`src/rtl/pc_unit_gen2_if.sv`:
```
//------------------------------------------------------------------------------
// pc_unit_gen2_if : request/response bundle between the front end and the PC.
// Optional return-address-stack signals are present when PC_RAS_EN is defined.
// Revision: 1.0
//------------------------------------------------------------------------------
`default_nettype none

interface pc_unit_gen2_if #(
  parameter int XLEN = 32
);
  logic            stall;
  logic            redirect_valid;
  logic [XLEN-1:0] redirect_target;
  logic            trap_valid;
  logic            trap_ret;
  logic            halt_req;
  logic            resume;
  logic [XLEN-1:0] pc_out;
  logic [XLEN-1:0] pc_plus_step;
  logic [XLEN-1:0] epc_out;
  logic            misaligned;
  logic            halted;
`ifdef PC_RAS_EN
  logic            ras_push;
  logic            ras_pop;
  logic [XLEN-1:0] ras_top;
`endif

  modport master (
    output stall, redirect_valid, redirect_target, trap_valid, trap_ret,
           halt_req, resume,
`ifdef PC_RAS_EN
    output ras_push, ras_pop,
    input  ras_top,
`endif
    input  pc_out, pc_plus_step, epc_out, misaligned, halted
  );

  modport slave (
    input  stall, redirect_valid, redirect_target, trap_valid, trap_ret,
           halt_req, resume,
`ifdef PC_RAS_EN
    input  ras_push, ras_pop,
    output ras_top,
`endif
    output pc_out, pc_plus_step, epc_out, misaligned, halted
  );
endinterface

`default_nettype wire

```
`src/rtl/pc_unit_gen2.sv`:
```
//------------------------------------------------------------------------------
// pc_unit_gen2 : program counter with stall, redirect, trap/EPC and halt FSM.
// Define PC_RAS_EN to add a 4-entry circular return-address stack.
// Revision: 1.0
//------------------------------------------------------------------------------
`default_nettype none

module pc_unit_gen2 #(
  parameter int              XLEN         = 32,
  parameter logic [XLEN-1:0] RESET_VECTOR = XLEN'(32'h0000_0000),
  parameter logic [XLEN-1:0] TRAP_VECTOR  = XLEN'(32'h0000_0100),
  parameter int              STEP         = 4
) (
  input wire logic      clk,
  input wire logic      rst,
  pc_unit_gen2_if.slave bus
);

  localparam logic [XLEN-1:0] c_STEP       = XLEN'(STEP);
  localparam logic [XLEN-1:0] c_ALIGN_MASK = XLEN'(STEP - 1);

  typedef enum logic [0:0] {
    ST_RUN  = 1'b0,
    ST_HALT = 1'b1
  } state_t;

  state_t          r_state;
  state_t          w_state_nxt;
  logic [XLEN-1:0] r_pc;
  logic [XLEN-1:0] r_epc;
  logic            r_mis;
  logic [XLEN-1:0] w_pc_nxt;
  logic [XLEN-1:0] w_epc_nxt;
  logic            w_mis_nxt;
  logic [XLEN-1:0] w_pc_plus;
  logic [XLEN-1:0] w_target;
  logic            w_target_mis;
  logic            w_run;

  assign w_run        = (r_state == ST_RUN);
  assign w_pc_plus    = r_pc + c_STEP;
  assign w_target_mis = |(w_target & c_ALIGN_MASK);

`ifdef PC_RAS_EN
  logic [XLEN-1:0] r_ras_mem [4];
  logic [1:0]      r_ras_ptr;
  logic [2:0]      r_ras_cnt;
  logic [1:0]      w_ras_ptr_inc;
  logic [XLEN-1:0] w_ras_top;
  logic            w_ras_push;
  logic            w_ras_pop;

  assign w_ras_ptr_inc = r_ras_ptr + 2'd1;
  assign w_ras_top     = (r_ras_cnt == 3'd0) ? '0 : r_ras_mem[r_ras_ptr];
  assign w_ras_push    = w_run && bus.ras_push;
  assign w_ras_pop     = w_run && bus.ras_pop;
  assign bus.ras_top   = w_ras_top;

  // Push+pop on a non-empty stack rewrites the top; otherwise a push wins.
  always_ff @(posedge clk) begin
    if (rst) begin
      r_ras_ptr <= 2'd0;
      r_ras_cnt <= 3'd0;
    end else if (w_ras_push && w_ras_pop && (r_ras_cnt != 3'd0)) begin
      r_ras_mem[r_ras_ptr] <= w_pc_plus;
    end else if (w_ras_push) begin
      r_ras_mem[w_ras_ptr_inc] <= w_pc_plus;
      r_ras_ptr                <= w_ras_ptr_inc;
      if (r_ras_cnt != 3'd4) r_ras_cnt <= r_ras_cnt + 3'd1;
    end else if (w_ras_pop && (r_ras_cnt != 3'd0)) begin
      r_ras_ptr <= r_ras_ptr - 2'd1;
      r_ras_cnt <= r_ras_cnt - 3'd1;
    end
  end

  always_comb begin
    w_target = bus.redirect_target;
    if (bus.ras_pop) w_target = w_ras_top;
  end
`else
  always_comb begin
    w_target = bus.redirect_target;
  end
`endif

  always_ff @(posedge clk) begin
    if (rst) r_state <= ST_RUN;
    else     r_state <= w_state_nxt;
  end

  always_comb begin
    w_state_nxt = r_state;
    w_pc_nxt    = r_pc;
    w_epc_nxt   = r_epc;
    w_mis_nxt   = 1'b0;
    case (r_state)
      ST_RUN: begin
        if (bus.trap_valid) begin
          w_epc_nxt = r_pc;
          w_pc_nxt  = TRAP_VECTOR;
        end else if (bus.trap_ret) begin
          w_pc_nxt = r_epc;
        end else if (bus.redirect_valid) begin
          if (w_target_mis) w_mis_nxt = 1'b1;
          else              w_pc_nxt  = w_target;
        end else if (!bus.stall) begin
          w_pc_nxt = w_pc_plus;
        end
        // The PC update above still lands on the halting edge.
        if (bus.halt_req && !bus.trap_valid) w_state_nxt = ST_HALT;
      end
      ST_HALT: begin
        if (bus.resume) w_state_nxt = ST_RUN;
      end
      default: w_state_nxt = ST_RUN;
    endcase
  end

  always_ff @(posedge clk) begin
    if (rst) begin
      r_pc  <= RESET_VECTOR;
      r_epc <= '0;
      r_mis <= 1'b0;
    end else begin
      r_pc  <= w_pc_nxt;
      r_epc <= w_epc_nxt;
      r_mis <= w_mis_nxt;
    end
  end

  assign bus.pc_out       = r_pc;
  assign bus.pc_plus_step = w_pc_plus;
  assign bus.epc_out      = r_epc;
  assign bus.misaligned   = r_mis;
  assign bus.halted       = (r_state == ST_HALT);

endmodule

`default_nettype wire

```
`src/flat_wrapper.sv`:
```
// flat-port wrapper written by rule: the top's interface ports become plain ports
module pc_unit_gen2_flat 
#(
  parameter int              XLEN         = 32,
  parameter logic [XLEN-1:0] RESET_VECTOR = XLEN'(32'h0000_0000),
  parameter logic [XLEN-1:0] TRAP_VECTOR  = XLEN'(32'h0000_0100),
  parameter int              STEP         = 4
)
  (clk, rst, bus_stall, bus_redirect_valid, bus_redirect_target, bus_trap_valid, bus_trap_ret, bus_halt_req, bus_resume, bus_pc_out, bus_pc_plus_step, bus_epc_out, bus_misaligned, bus_halted);
  pc_unit_gen2_if #(.XLEN(XLEN)) bus_i ();
  input wire logic clk;
  input wire logic rst;
  input wire logic [$bits(bus_i.stall)-1:0] bus_stall;
  input wire logic [$bits(bus_i.redirect_valid)-1:0] bus_redirect_valid;
  input wire logic [$bits(bus_i.redirect_target)-1:0] bus_redirect_target;
  input wire logic [$bits(bus_i.trap_valid)-1:0] bus_trap_valid;
  input wire logic [$bits(bus_i.trap_ret)-1:0] bus_trap_ret;
  input wire logic [$bits(bus_i.halt_req)-1:0] bus_halt_req;
  input wire logic [$bits(bus_i.resume)-1:0] bus_resume;
  output wire logic [$bits(bus_i.pc_out)-1:0] bus_pc_out;
  output wire logic [$bits(bus_i.pc_plus_step)-1:0] bus_pc_plus_step;
  output wire logic [$bits(bus_i.epc_out)-1:0] bus_epc_out;
  output wire logic [$bits(bus_i.misaligned)-1:0] bus_misaligned;
  output wire logic [$bits(bus_i.halted)-1:0] bus_halted;
  assign bus_i.stall = bus_stall;
  assign bus_i.redirect_valid = bus_redirect_valid;
  assign bus_i.redirect_target = bus_redirect_target;
  assign bus_i.trap_valid = bus_trap_valid;
  assign bus_i.trap_ret = bus_trap_ret;
  assign bus_i.halt_req = bus_halt_req;
  assign bus_i.resume = bus_resume;
  assign bus_pc_out = bus_i.pc_out;
  assign bus_pc_plus_step = bus_i.pc_plus_step;
  assign bus_epc_out = bus_i.epc_out;
  assign bus_misaligned = bus_i.misaligned;
  assign bus_halted = bus_i.halted;
  pc_unit_gen2 #(.XLEN(XLEN), .RESET_VECTOR(RESET_VECTOR), .TRAP_VECTOR(TRAP_VECTOR), .STEP(STEP)) u_core (.clk(clk), .rst(rst), .bus(bus_i));
endmodule
```
`config.mk`:
```
export PLATFORM = asap7
export DESIGN_NAME = pc_unit_gen2_flat
export DESIGN_NICKNAME = d
export VERILOG_FILES = /design/src/rtl/pc_unit_gen2_if.sv /design/src/rtl/pc_unit_gen2.sv /design/src/flat_wrapper.sv
export SDC_FILE = /design/constraint.sdc
export NUM_CORES = 1
export LEC_CHECK = 0
export BUFFER_PORTS_ARGS = -buffer_cell BUFx2_ASAP7_75t_R
export CAP_MARGIN = 5
export CORE_ASPECT_RATIO = 0.6
export CORE_MARGIN = 1.2
export CORE_UTILIZATION = 49
export CORNER = BC
export DETAILED_ROUTE_END_ITERATION = 16
export PLACE_DENSITY = 0.87
export SYNTH_ARGS = -nofsm -noshare
export SYNTH_HDL_FRONTEND = slang
export SYNTH_SLANG_ARGS = --single-unit
```
`constraint.sdc`:
```
# times in ps, capacitances in fF
create_clock -name clk -period 225 [get_ports clk]
set_clock_uncertainty 10 [all_clocks]
set_input_delay 0 -clock clk [delete_from_list [all_inputs] [get_ports clk]]
set_output_delay 0 -clock clk [all_outputs]
set_load 1 [all_outputs]
```
# Word-level counts from Yosys, hierarchy flattened

Cells that the tools add are included.

Register bits: 66
Latch bits: 0
RAM bits: 0
ROM bits: 0
Bits of input ports: 40
Output and inout port bits: 98
Logic and storage cells: 24
Memories: 0

Add/subtract/negate cells: 1
Multipliers: 0
Div/mod/pow operators: 0
Magnitude comparators: 0
Equal/unequal tests: 2
Shift operators: 0
Mux-type cells: 9
Bitwise gates (word level): 2
Reduce and logical (&&, ||, !) cells: 6

Operator list:

| kind                                                                    | number |
|---|---|
| 32-bit 2-to-1 mux                                                       | 5 |
| 32-bit by 3-bit adder with 32-bit output, second input constant         | 1 |
| 5-bit OR reduction                                                      | 1 |
| 4-bit by 1-bit inequality test with 1-bit output, second input constant | 1 |
| 4-bit inequality test, second input constant                            | 1 |
| 1-bit 2-to-1 mux                                                        | 3 |
| 3-bit AND reduction                                                     | 1 |
| 1-bit NOT                                                               | 2 |
| 1-bit case mux with 2 select lines                                      | 1 |
| 2-bit AND reduction                                                     | 1 |
| 2-bit OR reduction                                                      | 1 |
| 1-bit logical AND                                                       | 1 |
| 1-bit zero test                                                         | 1 |

# Logic depth before layout (Yosys ltp)

Gate-level depths: netlist of the first run.

Word-level depth: 5
Depth in mapped cells: 7
Gate-level depth less buffers: 5

# Least setup slack after synthesis of the first run

Ideal clock, no wire load.

Kind: register to register
From: register u_core.r_pc[2] (netlist: u_core.bus.pc_out[2])
To: register u_core.r_pc[31] (netlist: u_core.bus.pc_out[31])
Setup time: 15.1 ps
Arrival time: 209.3 ps
Required time: 199.9 ps
Slack: -9.4 ps
Stages on the path, launching flop included: 7
Buffers on the path: 1
Clock period less this slack: 234.4 ps
Cell sequence: DFFHQNx1 > OR4x1 > BUFx6f > OR4x2 > NOR3x2 > AND5x2 > OA31x2

Longest elaborated chain between the ends: 5

RTL lines:

| element                                  | RTL line            | text |
|---|---|---|
| from (decl)                              | pc_unit_gen2.sv:29  | `logic [XLEN-1:0] r_pc;` |
| from (signal assigned)                   | pc_unit_gen2.sv:125 | `r_pc <= w_pc_nxt;` |
| 32-bit by 3-bit adder with 32-bit output | pc_unit_gen2.sv:41  | `assign w_pc_plus = r_pc + c_STEP;` |
| 32-bit 2-to-1 mux                        | pc_unit_gen2.sv:106 | `end else if (!bus.stall) begin` |
| 32-bit 2-to-1 mux                        | pc_unit_gen2.sv:103 | `end else if (bus.redirect_valid) begin` |
| 32-bit 2-to-1 mux                        | pc_unit_gen2.sv:101 | `end else if (bus.trap_ret) begin` |
| 32-bit 2-to-1 mux                        | pc_unit_gen2.sv:98  | `if (bus.trap_valid) begin` |

Every way passes these cells. The select of a mux whose other input is x is not followed.
A chain may end at the register's enable or synchronous reset.

# Worst setup path in the final report of the first run

From: register u_core.r_pc[5] (netlist: u_core.bus.pc_out[5])
To: output bus_pc_plus_step[31]

Longest elaborated chain between the ends: 1

RTL lines:

| element                                  | RTL line           | text |
|---|---|---|
| 32-bit by 3-bit adder with 32-bit output | pc_unit_gen2.sv:41 |  |
| to (decl)                                | flat_wrapper.sv:21 | `output wire logic [$bits(bus_i.pc_plus_step)-1:0] bus_pc_plus_step;` |

Every way passes these cells.

==> impl_summary.log, run 1 <==
INFO  metric outcome = complete, but fails checks
INFO  metric violations = negative setup slack
INFO  metric first_pass_grt_wire_length = about 2.8 mm
INFO  metric layout.core_utilization = between 60% and 70%
INFO  metric ant_nets = 0
INFO  metric power_leakage = 57.20 nW
INFO  metric period_needed = 247.7 ps
INFO  metric fin_nets = between 700 and 800
INFO  metric critical_path.reg2reg.startpoint = u_core.bus.pc_out[10]
INFO  metric cp_data_required_time = 215 ps
INFO  metric layout-drive-gt1-share = 57.07%
INFO  metric grt_pass1_vias = 5531
INFO  metric tns = -328.1 ps
INFO  metric share_of_the_synthesized_area_in_compound_gates_ao_oa_aoi_oai = 30.09%
INFO  metric clock_sinks = 66
INFO  metric timing.final.crit_share = 110.1%
INFO  metric peakVddDrop = 3609 µV
INFO  metric ys_async_sr_fraction = 0%
INFO  metric synth-seq-cells = 66
INFO  metric grt.m4_usage = 5.334%
INFO  metric fmaxAchievable = 4.037 GHz
INFO  metric layout.filler_cells = ~570
INFO  metric finalPower = 1.112 mW
INFO  metric root_buffer = BUFx4_ASAP7_75t_R
INFO  metric die_area = approximately 190 µm²
INFO  metric buffers_on_ports = between 100 and 150
INFO  metric timing.slew.headroom = 72.52%
INFO  metric routed_wl = 1.823 mm
INFO  metric min-delay-start = bus_trap_valid
INFO  metric placeableCoreArea = 120.7 µm²
INFO  metric detailedRoute.firstPassIterationCount = 4
INFO  metric grt_util_m2 = 28.32%
INFO  metric synthesis.area = 61.63 µm²
INFO  metric grt_busiest_layer = M2
INFO  metric via_count = approximately 6100
INFO  metric timing.final.setup_violations = 23
INFO  metric synth-xor-area-share = under 10%
INFO  metric place.detailed.instances = approximately 700
INFO  metric crit_fanout = 5
INFO  metric antennaDiodeCount = 0
INFO  metric ioPinCount = roughly 140
INFO  metric post_synth_fa_ha_maj_area_fraction = 0%
INFO  metric dr.first_iter.drc_count = 192
INFO  metric final_cell_area = 82.81 µm²
INFO  metric dp.final_hpwl = 1.330 mm
INFO  metric synthCells = 500
INFO  metric maximum_number_of_pins_on_one_net_before_global_route_repair = 40
INFO  metric hold_path.class = input port to register
INFO  metric grt_remaining_overflow = 0
INFO  metric final-instance-count-excl-fill = 798
INFO  metric placedInstanceArea = 74.29 µm²
INFO  metric drv.max_cap_violation_count = 0
INFO  metric critPathKind = register to output port
INFO  metric power_density = roughly 13000 mW/mm²
INFO  metric most_frequently_used_flop_master_after_synthesis = DFFHQNx1_ASAP7_75t_R
INFO  metric cp-startpoint = u_core.bus.pc_out[5]
INFO  metric syn_avg_cell_area = 0.1233 µm²
INFO  metric post_synth_num_cell_types = 38
INFO  metric final_critical_path_setup_slack = -22.74 ps
INFO  metric wire_per_inst = ~2.3 µm
INFO  metric global_route.usage.total = 11.58%
INFO  metric hold_vio_cnt_final = 0
INFO  metric detail_route.vias_per_cell = 7.689
INFO  metric setup_repair_after_global_routing_missed_its_margin = true
INFO  metric clock_latency = 47 ps
INFO  metric floorplan.rows = 31
INFO  metric htree_levels = 3
INFO  metric floorplan.initialDensity = 51.07%
INFO  metric clock_path_buffers = 2
INFO  metric setup.worst_path.start_class = register
INFO  metric synth_simple_gate_area_share = between 20% and 30%
INFO  metric floorplan.die.width = 16.88 µm
INFO  metric m3_global_route_usage = about a fifth
INFO  metric timing.final.max_slew_violations = 0
INFO  metric synth_fp_nets = 540
INFO  metric cp.arrival = 238 ps
INFO  metric cts_tree = built
INFO  metric clkTransAtPathRegs = around 17 ps
INFO  metric worst_setup_path_end_kind = output port
INFO  metric max_slew.worst_pin.slew = 87.93 ps
INFO  metric synth_comb_area_leader = compound AO/OA/AOI/OAI gates
INFO  metric tritoncts.num_buffers = 9
INFO  metric sequential_element_share_of_the_synthesized_area = 31.23%
INFO  metric die-height = roughly 11 µm
INFO  metric synthToLayoutAreaGrowth = 34.37%
INFO  metric yosysWarningCount = 1
INFO  metric gp_congestion = around 0.6
INFO  metric remaining_drc_errors = 0
cells in the mapped netlist (3+ instances only):
cell	n	area share, %
INVx1_ASAP7_75t_R	74	5.3
DFFHQNx1_ASAP7_75t_R	66	31
OA211x2_ASAP7_75t_R	50	9.5
NAND2x1_ASAP7_75t_R	41	5.8
BUFx2_ASAP7_75t_R	32	3.8
AND2x2_ASAP7_75t_R	22	3.1
AO21x1_ASAP7_75t_R	22	3.1
OR4x1_ASAP7_75t_R	22	3.6
OR3x1_ASAP7_75t_R	21	3.0
OA21x2_ASAP7_75t_R	19	3.1
AO22x1_ASAP7_75t_R	15	3.2
NOR2x1_ASAP7_75t_R	15	2.1
XNOR2x2_ASAP7_75t_R	15	3.9
AND3x1_ASAP7_75t_R	13	1.8
AO32x1_ASAP7_75t_R	13	2.5
AO222x2_ASAP7_75t_R	7	2.0
OR2x2_ASAP7_75t_R	7	0.99
AO31x2_ASAP7_75t_R	4	1.5
AOI21x1_ASAP7_75t_R	4	0.76
NOR3x1_ASAP7_75t_R	4	1.0
OAI22x1_ASAP7_75t_R	4	0.95
AND4x1_ASAP7_75t_R	3	0.50
OAI21x1_ASAP7_75t_R	3	0.57
layer usage:
layer | up-vias | share of wire (%) | wire length, µm
M7 | - | 0 | 0
M6 | 0 | 0 | 0
M5 | 0 | 3.1 | 56
M4 | 93 | 18 | 332
M3 | 626 | 42 | 770
M2 | 3174 | 36 | 664
M1 | 2243 | - | -
report_power, final:
group | internal (mW) | switching, mW | leakage (nW)
combinational | 0.144 | 0.129 | 44.9
sequential | 0.472 | 0.0196 | 10.9
clock | 0.184 | 0.163 | 1.41
layout by cell type (no fill, tap or decap), drive strengths merged, types with 2 or more instances in the layout:
cell,instances
AND2,22
AND3,13
AND4,3
AO21,22
AO211,2
AO22,17
AO221,2
AO222,7
AO31,4
AO32,13
AOI21,4
BUF,271
DFFHQN,66
INV,75
NAND2,41
NOR2,15
NOR3,6
OA21,19
OA211,50
OA31,2
OAI21,3
OAI22,4
OR2,7
OR3,22
OR4,24
OR5,2
XNOR2,15
stage by stage:
step	hold WS [ps]	setup slack, ps
final	1.073	-22.74
after global routing	0.002984	-28.58
after CTS	0.1554	-20.92
after detailed placement	16.93	0.3820
after global placement	17.01	3.174
after floorplan	-2.770	-4.222
path summary, 6_finish.rpt:
check	to	slack [ps]	cells after the start
worst min register to register	u_core.bus.pc_out[1]	38	2
worst min-delay path	u_core.bus.pc_out[0]	1	5
worst max-delay path	bus_pc_plus_step[31]	-23	7
worst max register to register	u_core.bus.pc_out[31]	-9	8
timing repair:
item / 4_1_cts / 5_1_grt
endpoints found under the setup margin: 17 / 23
gates cloned: 0 / 0
endpoints found under the hold margin: 37 / 2
pin swaps: 14 / 4
resized for setup: 19 / 8
hold buffers: 62 / 2
setup buffers: 16 / 2
critical path, cell delays in order, from the launching register on:
cell and delay, ps:
DFFHQNx1_ASAP7_75t_R 41, OR4x1_ASAP7_75t_R 36, BUFx6f_ASAP7_75t_R 18, OR4x1_ASAP7_75t_R 26, OR2x2_ASAP7_75t_R 21, NOR2x1_ASAP7_75t_R 9, XNOR2x2_ASAP7_75t_R 25, BUFx3_ASAP7_75t_R 13
area by class of cell:
cell class / instances / area [µm²] / share of cell area [%]
multi-input combinational: 324 / 36.60 / 44.19
inverter: 74 / 3.237 / 3.908
timing repair buffer: 256 / 20.11 / 24.28
tap: 62 / 1.808 / 2.183
clock inverter: 1 / 0.07290 / 0.08803
sequential: 66 / 19.27 / 23.27
clock buffer: 15 / 1.720 / 2.077
logic make-up after synthesis:
family          after synthesis
xor+xnor                     16
buf+inv                     110
compound gates              151
simple gates                157
flops                        66
sequential cells by signal, summed over array words and instances (netlist names):
signal and count:
u_core.bus.pc_out 32, u_core.bus.halted 1, u_core.bus.epc_out 32, u_core.bus.misaligned 1
(Power assumes the default switching activity.)
==> inputs of run 2 (changes only) <==
--- a/config.mk
+++ b/config.mk
@@ -9,10 +9,10 @@
 export CAP_MARGIN = 5
 export CORE_ASPECT_RATIO = 0.6
 export CORE_MARGIN = 1.2
-export CORE_UTILIZATION = 49
+export CORE_UTILIZATION = 37
 export CORNER = BC
 export DETAILED_ROUTE_END_ITERATION = 16
-export PLACE_DENSITY = 0.87
+export PLACE_DENSITY = 0.71
 export SYNTH_ARGS = -nofsm -noshare
 export SYNTH_HDL_FRONTEND = slang
 export SYNTH_SLANG_ARGS = --single-unit
==> impl_summary.log, run 2 (synthesis results as in run 1) <==
INFO  metric power_density = between 10000 and 15000 mW/mm²
INFO  metric root_buffer = BUFx4_ASAP7_75t_R
INFO  metric via_count = 6119
INFO  metric placeableCoreArea = about 160 µm²
INFO  metric clkTransAtPathRegs = 16 ps
INFO  metric die-height = 12.40 µm
INFO  metric clock_latency = 48 ps
INFO  metric worstSetupEndpoint = bus_pc_plus_step[31]
INFO  metric grt_remaining_overflow = 0
INFO  metric power_leakage = 59.57 nW
INFO  metric most_common_library_cell_in_the_layout_ignoring_fill_and_taps = BUFx2_ASAP7_75t_R
INFO  metric max_slew.worst_pin.slew = 73.32 ps
INFO  metric cell_internal_pwr = 817.2 µW
INFO  metric setup_repair_after_global_routing_missed_its_margin = true
INFO  metric remaining_drc_errors = 0
INFO  metric final_critical_path_setup_slack = -25.88 ps
INFO  metric dp.final_hpwl = between 1 and 1.5 mm
INFO  metric outcome = complete, but fails checks
INFO  metric layout-drive-gt1-share = between 50% and 60%
INFO  metric clock_sinks = 66
INFO  metric dr_wl_m3 = slightly below 800 µm
INFO  metric wire_per_inst = 2.330 µm
INFO  metric die_area = about 240 µm²
INFO  metric peakVddDrop = 5842 µV
INFO  metric maxUsedRoutingLayer = M5
INFO  metric net-switching-power = 314.8 µW
INFO  metric buffers_on_ports = between 100 and 150
INFO  metric ioPinCount = 138
INFO  metric hold_path.class = input port to register
INFO  metric synthToLayoutAreaGrowth = 38.09%
INFO  metric timing.final.crit_share = 111.5%
INFO  metric hold_vio_cnt_final = 0
INFO  metric post_route_m2_wirelength = 774 µm
INFO  metric place.detailed.instances = 712
INFO  metric maximum_number_of_pins_on_one_net_before_global_route_repair = 37
INFO  metric worst_setup_path_end_kind = output port
INFO  metric wl_m4 = 293 µm
INFO  metric crit_fanout = 5
INFO  metric gp_congestion = ~0.56
INFO  metric grt_pass1_vias = between 5000 and 6000
INFO  metric global_route.usage.total = 9.750%
INFO  metric mostFrequentLayoutCells = BUFx2_ASAP7_75t_R, INVx1_ASAP7_75t_R, DFFHQNx1_ASAP7_75t_R
INFO  metric rr_endpoint = u_core.bus.pc_out[29]
INFO  metric drv.max_cap_violation_count = 0
INFO  metric routed_wl = 1.913 mm
INFO  metric htree_levels = 3
INFO  metric fmaxAchievable = 3.986 GHz
INFO  metric tritoncts.num_buffers = 9
INFO  metric floorplan.rows = 36
INFO  metric detail_route.vias_per_cell = 7.453
INFO  metric floorplan.die.width = 19.06 µm
INFO  metric seqPwrFrac = 43.4%
INFO  metric timing.final.max_slew_violations = 0
INFO  metric cp_data_required_time = 215 ps
INFO  metric r2r_setup_slack = -7 ps
INFO  metric final-instance-count-excl-fill = 821
INFO  metric fin_nets = 784
INFO  metric reg2regPathDepth = 8
INFO  metric clkPwrFrac = between 30% and 40%
INFO  metric setup.worst_path.start_class = register
INFO  metric dr.first_iter.drc_count = 124
INFO  metric cp.arrival = 241 ps
INFO  metric critical_path.reg2reg.startpoint = u_core.bus.pc_out[2]
INFO  metric period_needed = between 200 and 300 ps
INFO  metric floorplan.initialDensity = 38.25%
INFO  metric share_of_power_burned_in_combinational_logic = about a quarter
INFO  metric cts_tree = built
INFO  metric power.switching_fraction = between 20% and 30%
INFO  metric clock_path_buffers = 2
INFO  metric preCtsSetupSlack = -0.2831 ps
INFO  metric cp-startpoint = u_core.bus.pc_out[2]
INFO  metric first_pass_grt_wire_length = ~2.9 mm
INFO  metric timing.slew.headroom = between 70% and 80%
INFO  metric violations = negative setup slack
INFO  metric timing.final.setup_violations = 23
INFO  metric ant_nets = 0
INFO  metric critPathKind = register to output port
INFO  metric detailedRoute.firstPassIterationCount = 4
INFO  metric antennaDiodeCount = 0
==> run 2: layout make-up <==
class	instances	area (µm²)
multi-input cells	325	37.16
repair buffers	268	21.43
inverters	74	3.237
clock buffers	16	1.881
fillers	844	76.03
flip-flops and latches	66	19.29
well taps	72	2.100
==> run 2: stage by stage <==
step | setup TNS, ps | cell area, µm² | power, mW | util, % | hold slack, ps
after floorplan | -14.43 | 61.64 | 0.6719 | - | -2.770
after global placement | 0 | 74.64 | 0.7481 | 46.32 | 17.15
after detailed placement | -0.2831 | 74.64 | 0.7503 | 46.32 | 17.16
after CTS | -288.2 | 84.80 | 1.132 | 52.62 | 0.4183
after global routing | -442.6 | 85.10 | 1.160 | 52.81 | 1.564
final | -336.0 | 85.10 | 1.132 | 52.81 | 2.504
==> run 2: routing by layer <==
metal / up-vias / track usage, %
M1: 2269 / -
M2: 3226 / 24.03
M3: 541 / 16.66
M4: 83 / 5.072
M5: 0 / 2.206
M6: 0 / 0
M7: - / 0
==> run 2: repair_timing <==
item                       in CTS  in global routing
pin swaps                      17                 13
hold endpoints to repair       37                  0
setup endpoints to repair      18                 28
resized for setup              35                  6
cloned                          1                  0
setup buffers                  19                  4
hold buffers                   74                  0
==> run 2: critical path: stages (launching register included) <==
cell                  delay (ps)
DFFHQNx2_ASAP7_75t_R          44
OR4x1_ASAP7_75t_R             33
BUFx6f_ASAP7_75t_R            18
OR4x1_ASAP7_75t_R             27
OR2x2_ASAP7_75t_R             23
NOR2x1_ASAP7_75t_R             9
XNOR2x2_ASAP7_75t_R           25
BUFx3_ASAP7_75t_R             13
==> run 2: how the worst min path moves through the flow <==
stage	start	end	slack [ps]	cells after the start
detailed placement	rst	u_core.bus.pc_out[7]	17	3
global placement	bus_halt_req	u_core.bus.halted	17	3
finish	bus_redirect_target[16]	u_core.bus.pc_out[16]	3	5
floorplan	rst	u_core.bus.pc_out[7]	-3	2
CTS	bus_redirect_target[16]	u_core.bus.pc_out[16]	0.4	5
global route	bus_redirect_target[16]	u_core.bus.pc_out[16]	2	5
==> run 2: power groups by stage <==
| stage | clock network [mW] | logic [mW] | registers (mW) |
|---|---|---|---|
| after floorplan | 0 | 0.166 | 0.506 |
| after global placement | 0 | 0.242 | 0.506 |
| after detailed placement | 0 | 0.243 | 0.507 |
| after CTS | 0.364 | 0.277 | 0.492 |
| after global routing | 0.376 | 0.290 | 0.493 |
| final | 0.362 | 0.278 | 0.492 |
